### config.mk
export PLATFORM = ihp-sg13g2
export DESIGN_NAME = ahb_tx
export DESIGN_NICKNAME = d
export VERILOG_FILES = /design/src/rtl/noc_pkg.sv /design/src/rtl/ahb_tx.sv
export SDC_FILE = /design/constraint.sdc
export NUM_CORES = 1
export LEC_CHECK = 0
export ABC_AREA = 1
export CAP_MARGIN = 10
export CORE_AREA = 24 24 313 316
export DETAILED_ROUTE_END_ITERATION = 6
export DIE_AREA = 0 0 337 340
export DONT_BUFFER_PORTS = 1
export PLACE_DENSITY = 0.55
export RECOVER_POWER = 50
export SETUP_SLACK_MARGIN = 0.02
export SLEW_MARGIN = 20
export SYNTH_ARGS = -nofsm -noshare
export SYNTH_HDL_FRONTEND = slang
export SYNTH_SLANG_ARGS = --single-unit
### constraint.sdc
create_clock -name HCLK -period 6.8 [get_ports HCLK]
set_input_delay 0.68 -clock HCLK [delete_from_list [all_inputs] [get_ports HCLK]]
set_output_delay 0.68 -clock HCLK [all_outputs]
set_load 0.01 [all_outputs]
### src/rtl/noc_pkg.sv
// Shared NoC definitions: flit header layout, register map and transmit FSM states.
// The receive interface uses the same map and header positions.
package noc_pkg;

   localparam int HDR_DEST_MSB = 31;
   localparam int HDR_DEST_LSB = 24;
   localparam int HDR_SRC_MSB  = 23;
   localparam int HDR_SRC_LSB  = 16;
   localparam int HDR_LEN_MSB  = 15;
   localparam int HDR_LEN_LSB  = 8;

   localparam logic [1:0] No_Transfer = 2'b00;

   localparam logic [4:0] ADDR_BYTE_LEN = 5'd8;
   localparam logic [4:0] ADDR_DEST     = 5'd9;
   localparam logic [4:0] ADDR_CONTROL  = 5'd10;
   localparam logic [4:0] ADDR_STATUS   = 5'd16;

   typedef enum logic [1:0] {
      IDLE     = 2'd0,
      WAIT_ACK = 2'd1,
      SEND     = 2'd2
   } tx_state_t;

endpackage

### src/rtl/ahb_tx.sv
// AHB-Lite slave transmit interface: buffers a payload written by the processor and
// sends it to the network as one header flit followed by back-to-back payload flits.
module ahb_tx
   import noc_pkg::*;
#(
   parameter int MAX_WORDS = 8
) (
   input  logic        HCLK,
   input  logic        HRESET,
   input  logic [31:0] HADDR,
   input  logic [31:0] HWDATA,
   input  logic [2:0]  HSIZE,
   input  logic [1:0]  HTRANS,
   input  logic        HWRITE,
   input  logic        HREADY,
   input  logic        HSEL,
   output logic [31:0] HRDATA,
   output logic        HREADYOUT,
   input  logic [3:0]  My_Addr,
   output logic        M_Req,
   input  logic        M_Ack,
   output logic [31:0] M_Data
);

   localparam int PTR_W = $clog2(MAX_WORDS);

   tx_state_t        state;
   logic             write_en;
   logic             read_en;
   logic [4:0]       word_addr;
   logic [31:0]      tx_data [MAX_WORDS];
   logic [5:0]       byte_len;
   logic [3:0]       dest_addr;
   logic [3:0]       words;
   logic [PTR_W-1:0] ptr;
   logic             err;
   logic             sent;

   logic             busy;
   logic             in_buf;
   logic             send_req;
   logic             len_bad;
   logic [6:0]       len_round;
   logic             last_word;
   logic [31:0]      header;
   logic             unused_bits;

   assign HREADYOUT   = 1'b1;
   assign unused_bits = ^{HSIZE, HADDR[31:7], HADDR[1:0]};

   assign busy      = (state != IDLE);
   assign in_buf    = (word_addr < 5'(MAX_WORDS));
   assign send_req  = write_en && (word_addr == ADDR_CONTROL) && HWDATA[0];
   assign len_bad   = (byte_len == 6'd0) || (byte_len > 6'(4 * MAX_WORDS));
   assign len_round = {1'b0, byte_len} + 7'd3;
   assign last_word = (4'(ptr) == words - 4'd1);

   always_comb begin
      header = '0;
      header[HDR_DEST_MSB:HDR_DEST_LSB] = {4'd0, dest_addr};
      header[HDR_SRC_MSB:HDR_SRC_LSB]   = {4'd0, My_Addr};
      header[HDR_LEN_MSB:HDR_LEN_LSB]   = {2'd0, words, 2'd0};
   end

   always_ff @(posedge HCLK or posedge HRESET) begin
      if (HRESET) begin
         state     <= IDLE;
         write_en  <= 1'b0;
         read_en   <= 1'b0;
         word_addr <= '0;
         tx_data   <= '{default: '0};
         byte_len  <= '0;
         dest_addr <= '0;
         words     <= '0;
         ptr       <= '0;
         err       <= 1'b0;
         sent      <= 1'b0;
      end else begin
         // address phase -> data phase
         if (HREADY && HSEL && (HTRANS != No_Transfer)) begin
            write_en  <= HWRITE;
            read_en   <= !HWRITE;
            word_addr <= HADDR[6:2];
         end else begin
            write_en <= 1'b0;
            read_en  <= 1'b0;
         end

         // payload and packet parameters are frozen while a packet is in flight
         if (write_en && !busy) begin
            if (in_buf)
               tx_data[word_addr[PTR_W-1:0]] <= HWDATA;
            else if (word_addr == ADDR_BYTE_LEN)
               byte_len <= HWDATA[5:0];
            else if (word_addr == ADDR_DEST)
               dest_addr <= HWDATA[3:0];
         end

         case (state)
            IDLE: begin
               if (send_req) begin
                  if (len_bad) begin
                     err <= 1'b1;
                  end else begin
                     err   <= 1'b0;
                     sent  <= 1'b0;
                     words <= len_round[5:2];
                     state <= WAIT_ACK;
                  end
               end
            end
            WAIT_ACK: begin
               if (M_Ack) begin
                  ptr   <= '0;
                  state <= SEND;
               end
            end
            SEND: begin
               if (last_word) begin
                  sent  <= 1'b1;
                  state <= IDLE;
               end else begin
                  ptr <= ptr + 1'b1;
               end
            end
            default: state <= IDLE;
         endcase
      end
   end

   always_comb begin
      M_Req  = 1'b0;
      M_Data = '0;
      case (state)
         WAIT_ACK: begin
            M_Req  = 1'b1;
            M_Data = header;
         end
         SEND:    M_Data = tx_data[ptr];
         default: M_Data = '0;
      endcase
   end

   always_comb begin
      HRDATA = '0;
      if (read_en) begin
         if (in_buf)
            HRDATA = tx_data[word_addr[PTR_W-1:0]];
         else if (word_addr == ADDR_BYTE_LEN)
            HRDATA = {26'd0, byte_len};
         else if (word_addr == ADDR_DEST)
            HRDATA = {28'd0, dest_addr};
         else if (word_addr == ADDR_STATUS)
            HRDATA = {29'd0, err, sent, busy};
      end
   end

endmodule

### ihp-sg13g2_excerpts/config.mk
# Some lines of ihp-sg13g2/config.mk
# The design's config.mk overrides what is set with ?=.
export DONT_USE_CELLS += \
sg13g2_lgcp_1 \
sg13g2_sighold \
sg13g2_slgcp_1 \
sg13g2_dfrbp_2
export IO_PLACER_V ?= Metal2
export IO_PLACER_H ?= Metal3
export MIN_ROUTING_LAYER    ?= Metal2
export MAX_ROUTING_LAYER    ?= Metal5
### ihp-sg13g2_excerpts/tech.lef
# Some lines of ihp-sg13g2/lef/sg13g2_tech.lef
LAYER Metal1
  TYPE ROUTING ;
  DIRECTION HORIZONTAL ;
  PITCH 0.42 ;
  WIDTH 0.16 ;
END Metal1
LAYER Metal2
  TYPE ROUTING ;
  DIRECTION VERTICAL ;
  PITCH 0.48 ;
  WIDTH 0.20 ;
END Metal2
LAYER Metal3
  TYPE ROUTING ;
  DIRECTION HORIZONTAL ;
  PITCH 0.42 ;
  WIDTH 0.20 ;
END Metal3
LAYER Metal4
  TYPE ROUTING ;
  DIRECTION VERTICAL ;
  PITCH 0.48 ;
  WIDTH 0.20 ;
END Metal4
LAYER Metal5
  TYPE ROUTING ;
  DIRECTION HORIZONTAL ;
  PITCH 0.42 ;
  WIDTH 0.20 ;
END Metal5
# Some lines of ihp-sg13g2/lef/sg13g2_stdcell.lef
SITE CoreSite
  CLASS CORE ;
  SIZE 0.48 BY 3.78 ;
END CoreSite
### ihp-sg13g2_excerpts/setRC.tcl
# Some lines of ihp-sg13g2/setRC.tcl
# Resistance in kohm and capacitance in pF, per um of wire. Final timing uses extracted values instead.
set_layer_rc -layer Metal2 -resistance 2.53519E-03 -capacitance 1.69121E-04
set_layer_rc -layer Metal3 -resistance 1.54329E-03 -capacitance 1.82832E-04
set_layer_rc -layer Metal4 -resistance 6.31424E-04 -capacitance 1.66454E-04
set_layer_rc -layer Metal5 -resistance 6.84051E-04 -capacitance 8.57431E-05
set_wire_rc -signal -resistance 2.07259E-03 -capacitance 1.73072E-04
set_wire_rc -clock -resistance 2.48603E-03 -capacitance 1.44812E-04
### ihp-sg13g2_excerpts/cells.lib
/* An excerpt, not the whole library; the values are those that the flow read. It holds, for a
   selection of cell families, the type with the most total area after synthesis of the first run.
   Some cells of the worst setup path after synthesis of the first run are included. Delay tables
   are given for some arcs of that path, cut to the rows and columns near its slews and loads. Of an
   arc's conditions, only those that set its delay on the path are kept. Further tables are
   examples, with their first few index points only. Other cells, attributes and tables are omitted.
   */
/* ihp-sg13g2/lib/sg13g2_stdcell_typ_1p20V_25C.lib */
library (sg13g2_stdcell_typ_1p20V_25C) {
  delay_model : table_lookup;
  capacitive_load_unit (1,pf);
  leakage_power_unit : "1pW";
  time_unit : "1ns";
  voltage_unit : "1V";
  nom_temperature : 25;
  nom_voltage : 1.2;
  operating_conditions (sg13g2_stdcell_typ_1p20V_25C) {
    process : 1;
    temperature : 25;
    voltage : 1.2;
  }
  power_lut_template (POWER_7x7ds1) {
    variable_1 : input_transition_time;
    variable_2 : total_output_net_capacitance;
  }
  lu_table_template (TIMING_DELAY_7x7ds1) {
    variable_1 : input_net_transition;
    variable_2 : total_output_net_capacitance;
  }
  power_lut_template (passive_POWER_7x1ds1) {
    variable_1 : input_transition_time;
  }
  cell (sg13g2_a21oi_1) {
    area : 9.072;
    cell_leakage_power : 114.477;
    pin (Y) {
      direction : "output";
      function : "!((A1*A2)+B1)";
    }
    pin (A1) {
      direction : "input";
      capacitance : 0.00301392;
    }
    pin (A2) {
      direction : "input";
      capacitance : 0.00304949;
    }
    pin (B1) {
      direction : "input";
      capacitance : 0.00287829;
    }
  }
  cell (sg13g2_a22oi_1) {
    area : 10.8486;
    pin (Y) {
      direction : "output";
      function : "!((A1*A2)+(B1*B2))";
      timing () {
        related_pin : "A1";
        timing_sense : negative_unate;
        timing_type : combinational;
        when : "(A2 * B1)";
        cell_fall (TIMING_DELAY_7x7ds1) {
          index_1 ("0.0186, 0.0966");
          index_2 ("0.001, 0.0234");
          values ( \
            "0.0444888, 0.13967", \
            "0.0760862, 0.181709" \
          );
        }
      }
    }
    pin (A1) {
      direction : "input";
      capacitance : 0.00310361;
    }
    pin (A2) {
      direction : "input";
      capacitance : 0.00309569;
    }
    pin (B1) {
      direction : "input";
      capacitance : 0.00303787;
    }
    pin (B2) {
      direction : "input";
      capacitance : 0.00301539;
    }
  }
  cell (sg13g2_buf_4) {
    area : 14.5152;
    pin (X) {
      direction : "output";
      function : "A";
      timing () {
        related_pin : "A";
        timing_sense : positive_unate;
        timing_type : combinational;
        cell_rise (TIMING_DELAY_7x7ds1) {
          index_1 ("0.0186, 0.0966");
          index_2 ("0.001, 0.0936, 0.156");
          values ( \
            "0.0708627, 0.146472, 0.190494", \
            "0.112562, 0.189354, 0.233147" \
          );
        }
      }
    }
    pin (A) {
      direction : "input";
      capacitance : 0.00370215;
    }
  }
  cell (sg13g2_dfrbpq_1) {
    area : 48.9888;
    cell_leakage_power : 510.516;
    pin (Q) {
      direction : "output";
      function : "IQ";
      timing () {
        related_pin : "CLK";
        timing_sense : non_unate;
        timing_type : rising_edge;
        cell_rise (TIMING_DELAY_7x7ds1) {
          index_1 ("0.0186, 0.0966");
          index_2 ("0.001, 0.0234, 0.039");
          values ( \
            "0.156312, 0.221556, 0.264872", \
            "0.193883, 0.259702, 0.303134" \
          );
        }
      }
    }
    pin (CLK) {
      direction : "input";
      capacitance : 0.00276968;
      internal_power () {
        rise_power (passive_POWER_7x1ds1) {
          index_1 ("0.0186, 0.0966");
          values ( \
            "0.0110468, 0.0106605" \
          );
        }
      }
    }
    pin (D) {
      direction : "input";
      capacitance : 0.00141962;
    }
    pin (RESET_B) {
      direction : "input";
      capacitance : 0.00508666;
    }
    ff (IQ,IQN) {
      clear : "RESET_B'";
      clocked_on : "CLK";
      next_state : "D";
    }
  }
  cell (sg13g2_nand2_1) {
    area : 7.2576;
    cell_leakage_power : 81.2456;
    pin (Y) {
      direction : "output";
      function : "!(A*B)";
    }
    pin (A) {
      direction : "input";
      capacitance : 0.00288593;
    }
    pin (B) {
      direction : "input";
      capacitance : 0.00297812;
    }
  }
  cell (sg13g2_nand3_1) {
    area : 9.072;
    pin (Y) {
      direction : "output";
      function : "!(A*B*C)";
      timing () {
        related_pin : "B";
        timing_sense : negative_unate;
        timing_type : combinational;
        cell_fall (TIMING_DELAY_7x7ds1) {
          index_1 ("0.0186, 0.0966, 0.174");
          index_2 ("0.001, 0.0234");
          values ( \
            "0.0533148, 0.188643", \
            "0.0793009, 0.223065", \
            "0.0964369, 0.254611" \
          );
        }
      }
    }
    pin (A) {
      direction : "input";
      capacitance : 0.00287977;
    }
    pin (B) {
      direction : "input";
      capacitance : 0.00300949;
    }
    pin (C) {
      direction : "input";
      capacitance : 0.00297917;
    }
  }
  cell (sg13g2_nor2_1) {
    area : 7.2576;
    pin (Y) {
      direction : "output";
      function : "!(A+B)";
      timing () {
        related_pin : "B";
        timing_sense : negative_unate;
        timing_type : combinational;
        cell_rise (TIMING_DELAY_7x7ds1) {
          index_1 ("0.0186, 0.0966, 0.174");
          index_2 ("0.001, 0.0234");
          values ( \
            "0.0354437, 0.167884", \
            "0.0583183, 0.203188", \
            "0.0706742, 0.236449" \
          );
        }
      }
    }
    pin (A) {
      direction : "input";
      capacitance : 0.00304068;
    }
    pin (B) {
      direction : "input";
      capacitance : 0.00291906;
    }
  }
  cell (sg13g2_o21ai_1) {
    area : 9.072;
    cell_leakage_power : 126.64;
    pin (Y) {
      direction : "output";
      function : "!((A1+A2)*B1)";
      timing () {
        related_pin : "B1";
        timing_sense : negative_unate;
        timing_type : combinational;
        when : "(!A1 * A2)";
        cell_rise (TIMING_DELAY_7x7ds1) {
          index_1 ("0.0186, 0.0966, 0.174");
          index_2 ("0.001, 0.0234");
          values ( \
            "0.0262113, 0.103863", \
            "0.049992, 0.147256", \
            "0.0625123, 0.18345" \
          );
        }
      }
      internal_power () {
        related_pin : "B1";
        rise_power (POWER_7x7ds1) {
          index_1 ("0.0186, 0.0966");
          index_2 ("0.001, 0.0234, 0.039");
          values ( \
            "0.00172614, 0.00224959, 0.00224182", \
            "0.00156982, 0.00200902, 0.00204874" \
          );
        }
      }
    }
    pin (A1) {
      direction : "input";
      capacitance : 0.00337155;
    }
    pin (A2) {
      direction : "input";
      capacitance : 0.0033406;
    }
    pin (B1) {
      direction : "input";
      capacitance : 0.00320963;
    }
  }
}
Cells and area after synthesis of the first run, for the excerpt's cell types
Cells by type: dfrbpq_1 (count 284, total area 13912.8 um2); o21ai_1 (count 291, total area 2640.0 um2); nand2_1 (count 325, total area 2358.7 um2); nand3_1 (count 241, total area 2186.4 um2); a21oi_1 (count 130, total area 1179.4 um2); a22oi_1 (count 78, total area 846.2 um2); buf_4 (count 38, total area 551.6 um2); nor2_1 (count 56, total area 406.4 um2); other types (21) (count 495, total area 4869.8 um2); total (count 1938, total area 28951.2 um2).

Cell delays on the worst setup path before layout of the first run
OpenSTA, ideal clock, no wires.

Path type: register to output. Launch clock arrival: 0.0000 ns.

Arc by arc: dfrbpq_1 (timing arc CLK to Q, edge in and out rise to rise, input slew 0.0000 ns, output load 0.0027 pF, arc delay 0.1522 ns); buf_2 (timing arc A to X, edge in and out rise to rise, input slew 0.0235 ns, output load 0.0265 pF, arc delay 0.0976 ns); inv_1 (timing arc A to Y, edge in and out rise to fall, input slew 0.0648 ns, output load 0.0036 pF, arc delay 0.0393 ns); buf_4 (timing arc A to X, edge in and out fall to fall, input slew 0.0264 ns, output load 0.0248 pF, arc delay 0.0827 ns); nor2_1 (timing arc B to Y, edge in and out fall to rise, input slew 0.0340 ns, output load 0.0039 pF, arc delay 0.0572 ns); buf_4 (timing arc A to X, edge in and out rise to rise, input slew 0.0532 ns, output load 0.0353 pF, arc delay 0.1176 ns); buf_4 (timing arc A to X, edge in and out rise to rise, input slew 0.0527 ns, output load 0.0302 pF, arc delay 0.1132 ns); a22oi_1 (timing arc A1 to Y, edge in and out rise to fall, input slew 0.0480 ns, output load 0.0028 pF, arc delay 0.0646 ns); nand3_1 (timing arc A to Y, edge in and out fall to rise, input slew 0.0483 ns, output load 0.0031 pF, arc delay 0.0413 ns); nand3_1 (timing arc B to Y, edge in and out rise to fall, input slew 0.0453 ns, output load 0.0031 pF, arc delay 0.0753 ns); o21ai_1 (timing arc B1 to Y, edge in and out fall to rise, input slew 0.0594 ns, output load 0.0100 pF, arc delay 0.0740 ns).

Data arrival time: 0.9148 ns. Data required time: 6.1200 ns. Setup slack: 5.2052 ns.

==> metrics, run 1 <==
result of the run=complete, no violations; Core Box Area=~83000 um^2; TAP cells=0; number of iterations in the first detailed-routing pass=5; largest fanout on the critical path=8; total count of hold-check failures in the final report=0; I/O pin total=around 150; maximum root-to-sink buffer count=3; summed area of non-filler cells in the final layout=between 30000 and 40000 um^2; synth unique cells=29; detailed-routing wirelength on Metal2=~36000 um; cell with the most instances after synthesis=sg13g2_nand2_1; total clock sinks=between 200 and 300; Register-to-Register Path Depth=12; dpl cell area=28600 um^2; fin crit share=between 40% and 50%; total nets after synthesis=between 2000 and 2500; type of the worst setup path=reg -> out; cell type with the largest total area after synthesis=sg13g2_dfrbpq_1; number of nets with antenna violations after routing=0; Final Power=3.93 mW; placement row count=between 70 and 80; Synth Flop Type=sg13g2_dfrbpq_1; Least-Margin Pin Slew=0.845 ns; cts bufs inserted=45; Layout area overhead=6.46%; Crit path required time=6.12 ns; post-route insts no fill=2078; total number of H-tree levels=3; DR DRC count=0; post-synthesis register bit count=around 280; count of fill cells added during filler insertion=between 5000 and 6000; CP Data Arrival Time=approximately 2.4 ns; Layout Utilization=37.1%; number of max-fanout violations in the final report=0; Resize count post-CTS=0; drt via density=roughly 6.8; startpoint of the worst register-to-register path=word_addr[0]; Avg Inst Size Synth=~15 um^2; total number of vias=14100; Horiz. Die Dim=around 340 um; Syn. warnings=1; GRT Resource Usage Total=approximately 8%; total die area=roughly 110000 um^2; achievable frequency=0.328 GHz; nature of the critical path endpoint=primary output; clock slew seen by the registers of the worst setup and hold paths=roughly 0.020 ns; GRT overflow=0; setup repair after global routing missed its margin=false; Hold EP=dest_addr[2]; Leakage Power=around 3400 nW; worst path setup slack after routing=3.75 ns; Netlist Area Pre-Place=slightly below 30000 um^2; Peak supply drop=around 6.2 mV; setup bufs post-CTS=0; TritonCTS clock tree=done; Max Slew Vio Count=0; effective utilization at floorplan=a little over a third; sum of net half-perimeters after detailed placement=56000 um; total Metal3 wirelength after detailed routing=about 34000 um; Total Neg Setup Slack=0 ns; worst min-delay path startpoint=dest_addr[2]; pre-CTS worst setup slack=between 4 and 5 ns; fraction of layout instances using a drive strength above 1=just under 3%; amount of wire on Metal4 after detailed routing=approximately 1900 um; top cells by instance count after synthesis=sg13g2_nand2_1, sg13g2_o21ai_1, sg13g2_dfrbpq_1, sg13g2_nand3_1, sg13g2_nand2b_1; antenna violations before repair=0; number of I/O port buffers=0; Hold Path Depth=2; number of global-route vias before repair=between 10000 and 15000; R2R Setup Slk=4.15 ns; Detailed Route WL=72300 um; number of violations of the max-capacitance limit=0; setup skew after layout=around 0.0073 ns; worst hold path class=reg -> reg; clock latency at the later pin of the worst-skew pair=0.27 ns; largest net degree at the start of global routing=9; number of instances in the placed design=approximately 2000; gp weighted congestion=approximately 0.49; first-pass GRT wire length=between 100000 and 150000 um; top cells by area, synth=sg13g2_dfrbpq_1, sg13g2_o21ai_1, sg13g2_nand2_1; hold_buf cts=0; share of the synthesized area in the top cell type=around half; number of nets in the finished design=2154; Min Clock Period, post-route=slightly above 3 ns; post-synthesis sequential area ratio=between 40 and 50%; startpoint kind of the worst setup timing path=flop; Cells after Synth=~1900; r2r endpoint=tx_data[151]; worst hold-check slack=0.287 ns; initial drt markers=a little under 900; cell at the root of the clock tree=sg13g2_buf_16; Max transition margin=66.3%; final number of setup-violating endpoints=0; diode count=0; power density normalized to cell area=127 nW/um^2; Avg WL per Cell=approximately 35 um; vertical die dimension=around 340 um
-- power breakdown --
part	switching (mW)	internal (mW)	total, mW
Sequential	0.00834	2.07	2.07
Combinational	0.195	0.0713	0.266
Clock	0.534	1.05	1.59
-- worst max-delay path by stage --
stage,cells after the start,end,startpoint
final,10,HRDATA[22],word_addr[1]
after CTS,9,HRDATA[25],word_addr[1]
after floorplan,1,byte_len[0],HRESET
after detailed placement,9,HRDATA[25],word_addr[1]
after global placement,9,HRDATA[26],word_addr[1]
after global routing,10,HRDATA[22],word_addr[1]
-- layout by cell type (no fill, tap or decap), drive strengths merged, types with 2 or more instances in the layout --
master / count
a221oi: 6
inv: 103
nand4: 2
nor2: 60
a22oi: 78
buf: 303
xnor2: 4
nor2b: 6
o21ai: 291
a21oi: 130
xor2: 2
nor3: 3
mux2: 2
nand2b: 185
nand3: 241
nand2: 334
and3: 40
and2: 2
dfrbpq: 284
-- registers in the layout (all words and copies together) (netlist names) --
signal / cells
byte_len: 6
dest_addr: 4
err: 1
ptr: 3
read_en: 1
sent: 1
state: 2
tx_data: 256
word_addr: 5
words: 4
write_en: 1
-- final cells by class --
cell class                 instances  area, um^2  share of cell area [%]
tie                                1        7.26                  0.0235
inverter                         102         561                    1.82
clock inverter                     1        10.9                  0.0353
clock buffer                      49        2220                    7.21
multi-input combinational       1387       12300                    39.8
timing repair buffer             254        1840                    5.98
sequential                       284       13900                    45.1
-- metal layers --
layer / global-route usage, % / vias up / part of all wire [%]
Metal2: 18.7 / 6782 / 50
Metal1: - / 7050 / -
Metal3: 13.7 / 289 / 47
Metal5: 0 / - / 0.0042
Metal4: 0.117 / 2 / 2.6
-- cell families after synthesis --
logic type                Yosys count  synth area share (%)
other                               1                0.0251
DFF                               284                  48.1
xor gates and xnor gates            6                 0.301
buffers and inverters             266                  9.47
muxes                               2                 0.125
AOI/OAI and AO/OA                 505                  16.4
and+or+nand+nor                   874                  25.6
-- worst max-delay path, cell delays in order (launching register included) --
cell,delay (ns)
sg13g2_dfrbpq_1,0.29
sg13g2_buf_1,0.19
sg13g2_nor2_1,0.36
sg13g2_buf_1,0.21
sg13g2_buf_1,0.22
sg13g2_buf_1,0.22
sg13g2_buf_1,0.21
sg13g2_a22oi_1,0.10
sg13g2_nand3_1,0.07
sg13g2_nand2_1,0.06
sg13g2_a21oi_1,0.17
(Power assumes the default switching activity.)
==> inputs of run 2 (changes only) <==
--- a/config.mk
+++ b/config.mk
@@ -11,7 +11,7 @@
 export DETAILED_ROUTE_END_ITERATION = 6
 export DIE_AREA = 0 0 337 340
 export DONT_BUFFER_PORTS = 1
-export PLACE_DENSITY = 0.55
+export PLACE_DENSITY = 0.57
 export RECOVER_POWER = 50
 export SETUP_SLACK_MARGIN = 0.02
 export SLEW_MARGIN = 20
==> constraint.sdc (replaced) <==
create_clock -name HCLK -period 2.72 [get_ports HCLK]
set_input_delay 0.272 -clock HCLK [delete_from_list [all_inputs] [get_ports HCLK]]
set_output_delay 0.272 -clock HCLK [all_outputs]
set_load 0.01 [all_outputs]
==> run 2 against run 1 <==
Global-route usage up 0.16 points. Clock skew down 0.00066 ns. Worst setup slack worse by 3.3 ns. Clock power increased by 150%. Register-to-register slack lost 3.7 ns. Sequential power grew to 2.5 times the previous value. Design area rose by 0.44%. Sequential share of layout area is 0.20 points lower. Critical path depth is 1 lower. Via count rose by 0.65%. Critical endpoint is now tx_data[134]. Largest power group unchanged.
==> metrics, run 2 (synthesis gave the netlist of run 1 again) <==
diode count=0; worst hold path class=in -> reg; clock slew seen by the registers of the worst setup and hold paths=around 0.020 ns; total die area=roughly 110000 um^2; amount of wire on Metal4 after detailed routing=about 2200 um; startpoint kind of the worst setup timing path=flop; largest fanout on the critical path=8; Core Box Area=~83000 um^2; r2r endpoint=tx_data[134]; number of instances in the placed design=~2000; dpl cell area=28800 um^2; pre-CTS worst setup slack=about 0.49 ns; effective utilization at floorplan=approximately a third; worst min-delay path startpoint=HWRITE; Avg WL per Cell=around 35 um; Least-Margin Pin Slew=just under 0.5 ns; Max transition margin=80.2%; net switching fraction of the power=between 10% and 20%; portion of total power attributed to the clock network=around 40%; hold_buf cts=0; largest net degree at the start of global routing=9; Hold EP=read_en; GRT Resource Usage Total=slightly above 8%; fraction of power consumed by combinational cells=under 10%; result of the run=complete, no violations; number of I/O port buffers=0; delay of the slowest cell on the worst path=about 0.45 ns; number of nets in the finished design=between 2000 and 2500; number of global-route vias before repair=about 14000; clock latency at the later pin of the worst-skew pair=between 0.2 and 0.3 ns; vertical die dimension=about 340 um; post-route insts no fill=between 2000 and 2500; final number of setup-violating endpoints=0; total number of vias=14200; Regs by FF count=tx_data x256, byte_len x6, word_addr x5; most common cell after layout, fill and taps aside=sg13g2_nand2_1; setup bufs post-CTS=0; Resize count post-CTS=0; commonest cells after routing, fill and taps aside=sg13g2_nand2_1, sg13g2_o21ai_1, sg13g2_dfrbpq_1; Register-to-Register Path Depth=9; Peak supply drop=just under 8 mV; total Metal3 wirelength after detailed routing=about 35000 um; type of the worst setup path=reg -> reg; startpoint of the worst register-to-register path=word_addr[4]; Most flops, register=tx_data; net switching power of the design=~1.8 mW; setup repair after global routing missed its margin=false; detailed-routing wirelength on Metal2=around 36000 um; Total Neg Setup Slack=0 ns; power density normalized to cell area=about 320 nW/um^2; gp weighted congestion=~0.5; total number of H-tree levels=3; Leakage Power=about 3400 nW; CP Data Arrival Time=approximately 2.4 ns; Max Slew Vio Count=0; number of flip-flops under the largest register name=roughly 260; Hold Path Depth=1; internal power=~8.0 mW; maximum root-to-sink buffer count=3; initial drt markers=about 730; DR DRC count=0; I/O pin total=145; Min Clock Period, post-route=roughly 2.3 ns; fraction of layout instances using a drive strength above 1=~3.5%; sum of net half-perimeters after detailed placement=roughly 57000 um; cells along the critical path=nor2_1 > nand2_1 > nor2_1 > nand3_1 > buf_2 > buf_4 > buf_1 > nand2_1 > o21ai_1; crit-path leading delay family=simple AND/OR/NAND/NOR gates; number of iterations in the first detailed-routing pass=5; Detailed Route WL=~73000 um; placement row count=between 70 and 80; GRT overflow=0; worst-path cell with the longest stage delay=sg13g2_nand3_1; summed area of non-filler cells in the final layout=approximately 31000 um^2; CP bufs+invs=3; fin crit share=84.4%; Horiz. Die Dim=between 300 and 400 um; number of violations of the max-capacitance limit=0; R2R Setup Slk=0.42 ns; achievable frequency=between 0.4 and 0.5 GHz; TAP cells=0; total count of hold-check failures in the final report=0; antenna violations before repair=0; sequential share of power=52.8%; worst path setup slack after routing=approximately 0.42 ns; Layout Utilization=approximately 37%; first-pass GRT wire length=between 100000 and 150000 um; setup skew after layout=~0.0066 ns; total clock sinks=around 280; number of nets with antenna violations after routing=0; Layout area overhead=6.93%; TritonCTS clock tree=done; cts bufs inserted=45; drt via density=approximately 6.8; cell at the root of the clock tree=sg13g2_buf_16; number of max-fanout violations in the final report=0; nature of the critical path endpoint=flop; Crit path required time=~2.9 ns
-- run 2: changes by cell type in the layout (fill, tap and decap cells not counted), sizes merged --
cell,before,now
buf,303,315
-- run 2: per-stage QoR --
stage | hold slack [ns] | power (mW)
after floorplan | 0.263 | 5.67
after global placement | 0.278 | 5.89
after detailed placement | 0.283 | 5.89
after CTS | 0.0151 | 9.84
after global routing | 0.000955 | 10.1
final | 0.0586 | 9.82
-- run 2: final cells by class --
class | count | area [um^2]
Clock buffer | 49 | 2220
Timing Repair Buffer | 266 | 1980
Multi-Input combinational cell | 1387 | 12300
Tie cell | 1 | 7.26
Fill cell | 5333 | 52100
Inverter | 102 | 559
Clock inverter | 1 | 10.9
Sequential cell | 284 | 13900
-- run 2: how the worst max path moves through the flow --
stage                      start      endpoint  slack, ns  depth (start not counted)
floorplan                 HRESET   byte_len[0]        1.0                          1
global placement    word_addr[4]  tx_data[159]       0.54                          8
detailed placement  word_addr[4]  tx_data[134]       0.49                          9
CTS                       ptr[1]     M_Data[5]       0.43                          8
global route        word_addr[4]  tx_data[134]       0.15                          9
finish              word_addr[4]  tx_data[134]       0.42                          9
-- run 2: per-layer routing --
| metal | GRT usage, % | vias up | share of wire [%] |
|---|---|---|---|
| Metal1 | - | 7077 | - |
| Metal2 | 18.9 | 6833 | 50 |
| Metal3 | 14.1 | 303 | 47 |
| Metal4 | 0.227 | 2 | 2.9 |
| Metal5 | 0 | - | 0.022 |
-- run 2: power by group through the flow --
stage                     combinational, mW  sequential, mW  clock (mW)
final                                 0.675            5.19        3.96
after global routing                  0.749            5.19        4.14
after CTS                             0.675            5.19        3.98
after detailed placement              0.671            5.22           0
after global placement                0.666            5.22           0
after floorplan                       0.447            5.22           0
==> inputs of run 3 (changes only) <==
--- a/config.mk
+++ b/config.mk
@@ -5,11 +5,11 @@
 export SDC_FILE = /design/constraint.sdc
 export NUM_CORES = 1
 export LEC_CHECK = 0
-export ABC_AREA = 1
+export ABC_AREA = 0
 export CAP_MARGIN = 10
-export CORE_AREA = 24 24 313 316
+export CORE_AREA = 24 24 308 311
 export DETAILED_ROUTE_END_ITERATION = 6
-export DIE_AREA = 0 0 337 340
+export DIE_AREA = 0 0 332 335
 export DONT_BUFFER_PORTS = 1
 export PLACE_DENSITY = 0.57
 export RECOVER_POWER = 50
==> constraint.sdc (replaced) <==
create_clock -name HCLK -period 2 [get_ports HCLK]
set_input_delay 0.2 -clock HCLK [delete_from_list [all_inputs] [get_ports HCLK]]
set_output_delay 0.2 -clock HCLK [all_outputs]
set_load 0.01 [all_outputs]
==> run 3 against run 2 <==
Critical path depth decreased by 3. Sequential share of layout area increased by 0.81 points. Register-to-register slack worse by 0.23 ns. Synthesized cell count fell by 42%. Non-clock buffer count down 72. Sequential power is 49% higher. Via count fell by 34%. Global-route usage down 1.1 points. Power increased by 43%. Worst hold slack worse by 0.019 ns. Largest power group unchanged. Highest routed layer unchanged.
==> metrics, run 3 <==
fraction of power consumed by combinational cells=under 10%; Avg WL per Cell=48.9 um; top cells by area, synth=sg13g2_dfrbpq_1, sg13g2_mux2_1, sg13g2_mux4_1; R2R Setup Slk=~0.19 ns; Horiz. Die Dim=between 300 and 400 um; Avg Inst Size Synth=around 25 um^2; post-synthesis sequential area ratio=50.0%; number of flip-flops under the largest register name=256; effective utilization at floorplan=34.6%; commonest cells after routing, fill and taps aside=sg13g2_dfrbpq_1, sg13g2_mux2_1, sg13g2_buf_1; number of instances in the placed design=between 1000 and 1500; diode count=0; r2r endpoint=tx_data[123]; Layout area overhead=9.22%; cell with the most instances after synthesis=sg13g2_dfrbpq_1; Hold Path Depth=2; total Metal3 wirelength after detailed routing=approximately 29000 um; net switching power of the design=~2.2 mW; detailed-routing wirelength on Metal2=approximately 32000 um; Max transition margin=roughly four fifths; total number of vias=between 9000 and 10000; most common cell after layout, fill and taps aside=sg13g2_dfrbpq_1; gp weighted congestion=0.507; total number of H-tree levels=3; total die area=111000 um^2; I/O pin total=roughly 150; post-route insts no fill=between 1000 and 1500; cell at the root of the clock tree=sg13g2_buf_16; Cells after Synth=around 1100; worst-path cell with the longest stage delay=sg13g2_dfrbpq_1; setup repair after global routing missed its margin=false; startpoint kind of the worst setup timing path=flop; clock slew seen by the registers of the worst setup and hold paths=approximately 0.030 ns; number of nets in the finished design=~1300; Leakage Power=3340 nW; sum of net half-perimeters after detailed placement=approximately 45000 um; portion of total power attributed to the clock network=about two fifths; count of cell instances traversed by the critical path=6; Least-Margin Pin Slew=0.551 ns; Max Slew Vio Count=0; type of the worst setup path=reg -> out; drt via density=around 7.6; placement row count=between 70 and 80; amount of wire on Metal4 after detailed routing=between 500 and 600 um; maximum root-to-sink buffer count=3; share of the synthesized area in the top cell type=between 40% and 50%; TritonCTS clock tree=done; power density normalized to cell area=461 nW/um^2; final number of setup-violating endpoints=0; first element of the critical path=ptr[0]; CP Data Arrival Time=about 1.7 ns; Netlist Area Pre-Place=around 28000 um^2; number of iterations in the first detailed-routing pass=4; result of the run=complete, no violations; CP endpoint=M_Data[25]; cells along the critical path=buf_4 > buf_4 > mux4_1 > and2_1 > a21oi_1 > o21ai_1; Detailed Route WL=approximately 61000 um; nature of the critical path endpoint=primary output; GRT overflow=0; antenna violations before repair=0; count of fill cells added during filler insertion=4718; achievable frequency=between 0.5 and 0.6 GHz; GRT Resource Usage Total=7.04%; clock latency at the later pin of the worst-skew pair=roughly 0.27 ns; number of violations of the max-capacitance limit=0; Peak supply drop=8.07 mV; number of nets with antenna violations after routing=0; first-pass GRT wire length=between 80000 and 90000 um; fin crit share=about 94%; Min Clock Period, post-route=between 1.5 and 2 ns; cell repeated most along the worst path=sg13g2_buf_4; largest fanout on the critical path=8; delay of the slowest cell on the worst path=approximately 0.37 ns; cell type with the largest total area after synthesis=sg13g2_dfrbpq_1; combined area of the multi-input logic cells=around 13000 um^2; largest net degree at the start of global routing=12; number of max-fanout violations in the final report=0; DR DRC count=0; Regs by FF count=tx_data x256, byte_len x6, word_addr x5; worst hold path class=in -> reg; setup skew after layout=0.00757 ns; number of I/O port buffers=0; post-synthesis register bit count=284; total count of hold-check failures in the final report=0; startpoint of the worst register-to-register path=word_addr[4]; crit-path leading delay family=buffers and inverters; register cell area after layout=about 14000 um^2; cts bufs inserted=45; internal power=~12 mW; pre-CTS worst setup slack=around 0.26 ns; fraction of layout instances using a drive strength above 1=8.67%; Most flops, register=tx_data; net switching fraction of the power=between 15 and 20%; Register-to-Register Path Depth=6; vertical die dimension=~340 um; TAP cells=0; Crit path required time=around 1.8 ns; CP bufs+invs=2; Core Box Area=a little over 80000 um^2; synth unique cells=33; Total Neg Setup Slack=0 ns; initial drt markers=383; sequential share of power=between 50% and 60%; total clock sinks=284; top cells by instance count after synthesis=sg13g2_dfrbpq_1, sg13g2_mux2_1, sg13g2_mux4_1, sg13g2_nand2_1, sg13g2_buf_1; worst path setup slack after routing=around 0.11 ns; total nets after synthesis=about 1200; Synth Flop Type=sg13g2_dfrbpq_1; number of global-route vias before repair=just over 10000; Syn. warnings=1
[run 3: cell count changes after synthesis, moves of 74 or more]
cell and change:
sg13g2_mux4_1 +126, sg13g2_nand2b_1 -142, sg13g2_a21oi_1 -74, sg13g2_o21ai_1 -258, sg13g2_nand3_1 -238, sg13g2_mux2_1 +278
sg13g2_inv_1 -89, sg13g2_nand2_1 -235
[run 3: metal layers]
layer | vias up | share of wire [%] | track usage (%)
Metal5 | - | 0.0082 | 0
Metal4 | 2 | 0.86 | 0
Metal3 | 88 | 47 | 12.0
Metal2 | 4584 | 52 | 16.7
Metal1 | 4739 | - | -
[run 3: cells by family after synthesis]
| family | count (synthesis) | synth area share (%) |
|---|---|---|
| buffers and inverters | 133 | 4.63 |
| multiplexers | 406 | 35.5 |
| AO/OA/AOI/OAI | 103 | 3.50 |
| XOR/XNOR | 5 | 0.261 |
| other | 1 | 0.0261 |
| AND/OR/NAND/NOR | 195 | 6.14 |
| flip-flops | 284 | 50.0 |
[run 3: area by class of cell]
| type | count | share of cell area (%) |
|---|---|---|
| clock buffers | 49 | 7.31 |
| tie cells | 1 | 0.0239 |
| repair buffers | 194 | 5.29 |
| inverters | 8 | 0.143 |
| clock inverters | 1 | 0.0358 |
| flip-flops and latches | 284 | 45.7 |
| multi-input cells | 709 | 41.5 |
[run 3: worst min-delay path by stage]
stage	from	end	slack, ns
after floorplan	HWRITE	read_en	0.25
after global placement	HWRITE	read_en	0.26
after detailed placement	HWRITE	read_en	0.26
after CTS	HADDR[3]	word_addr[1]	0.01
after global routing	HWDATA[3]	tx_data[195]	0.009
final	HWDATA[5]	byte_len[5]	0.04
[run 3: worst reg2reg max path, delay by kind of cell, from the launching register on]
family                 cells  stage delay [ns]
buffers and inverters      1             0.31
muxes                      1             0.21
and+or+nand+nor            4             0.97
DFF                        1             0.22
[run 3: repair_timing]
| action | 4_1_cts | 5_1_grt |
|---|---|---|
| setup endpoints to repair | 0 | 8 |
| hold buffers | 2 | 0 |
| setup buffers | 0 | 0 |
| gates resized for setup | 0 | 4 |
| hold endpoints to repair | 3 | 0 |
[run 3: stage by stage]
| stage | cell area (um^2) | hold slack (ns) | utilization [%] | total power [mW] |
|---|---|---|---|---|
| final | 30400 | 0.0397 | 37.8 | 14.0 |
| after detailed placement | 28200 | 0.262 | 35.1 | 8.71 |
| after global placement | 28200 | 0.259 | 35.1 | 8.70 |
| after global routing | 30400 | 0.00915 | 37.8 | 14.3 |
| after floorplan | 27900 | 0.253 | - | 8.57 |
| after CTS | 30500 | 0.0109 | 37.9 | 14.1 |
[run 3: power groups by stage]
stage	combinational, mW	clock (mW)	sequential (mW)
after floorplan	0.767	0	7.81
after global placement	0.894	0	7.81
after detailed placement	0.900	0	7.81
after CTS	0.905	5.40	7.75
after global routing	0.940	5.61	7.75
final	0.897	5.37	7.75
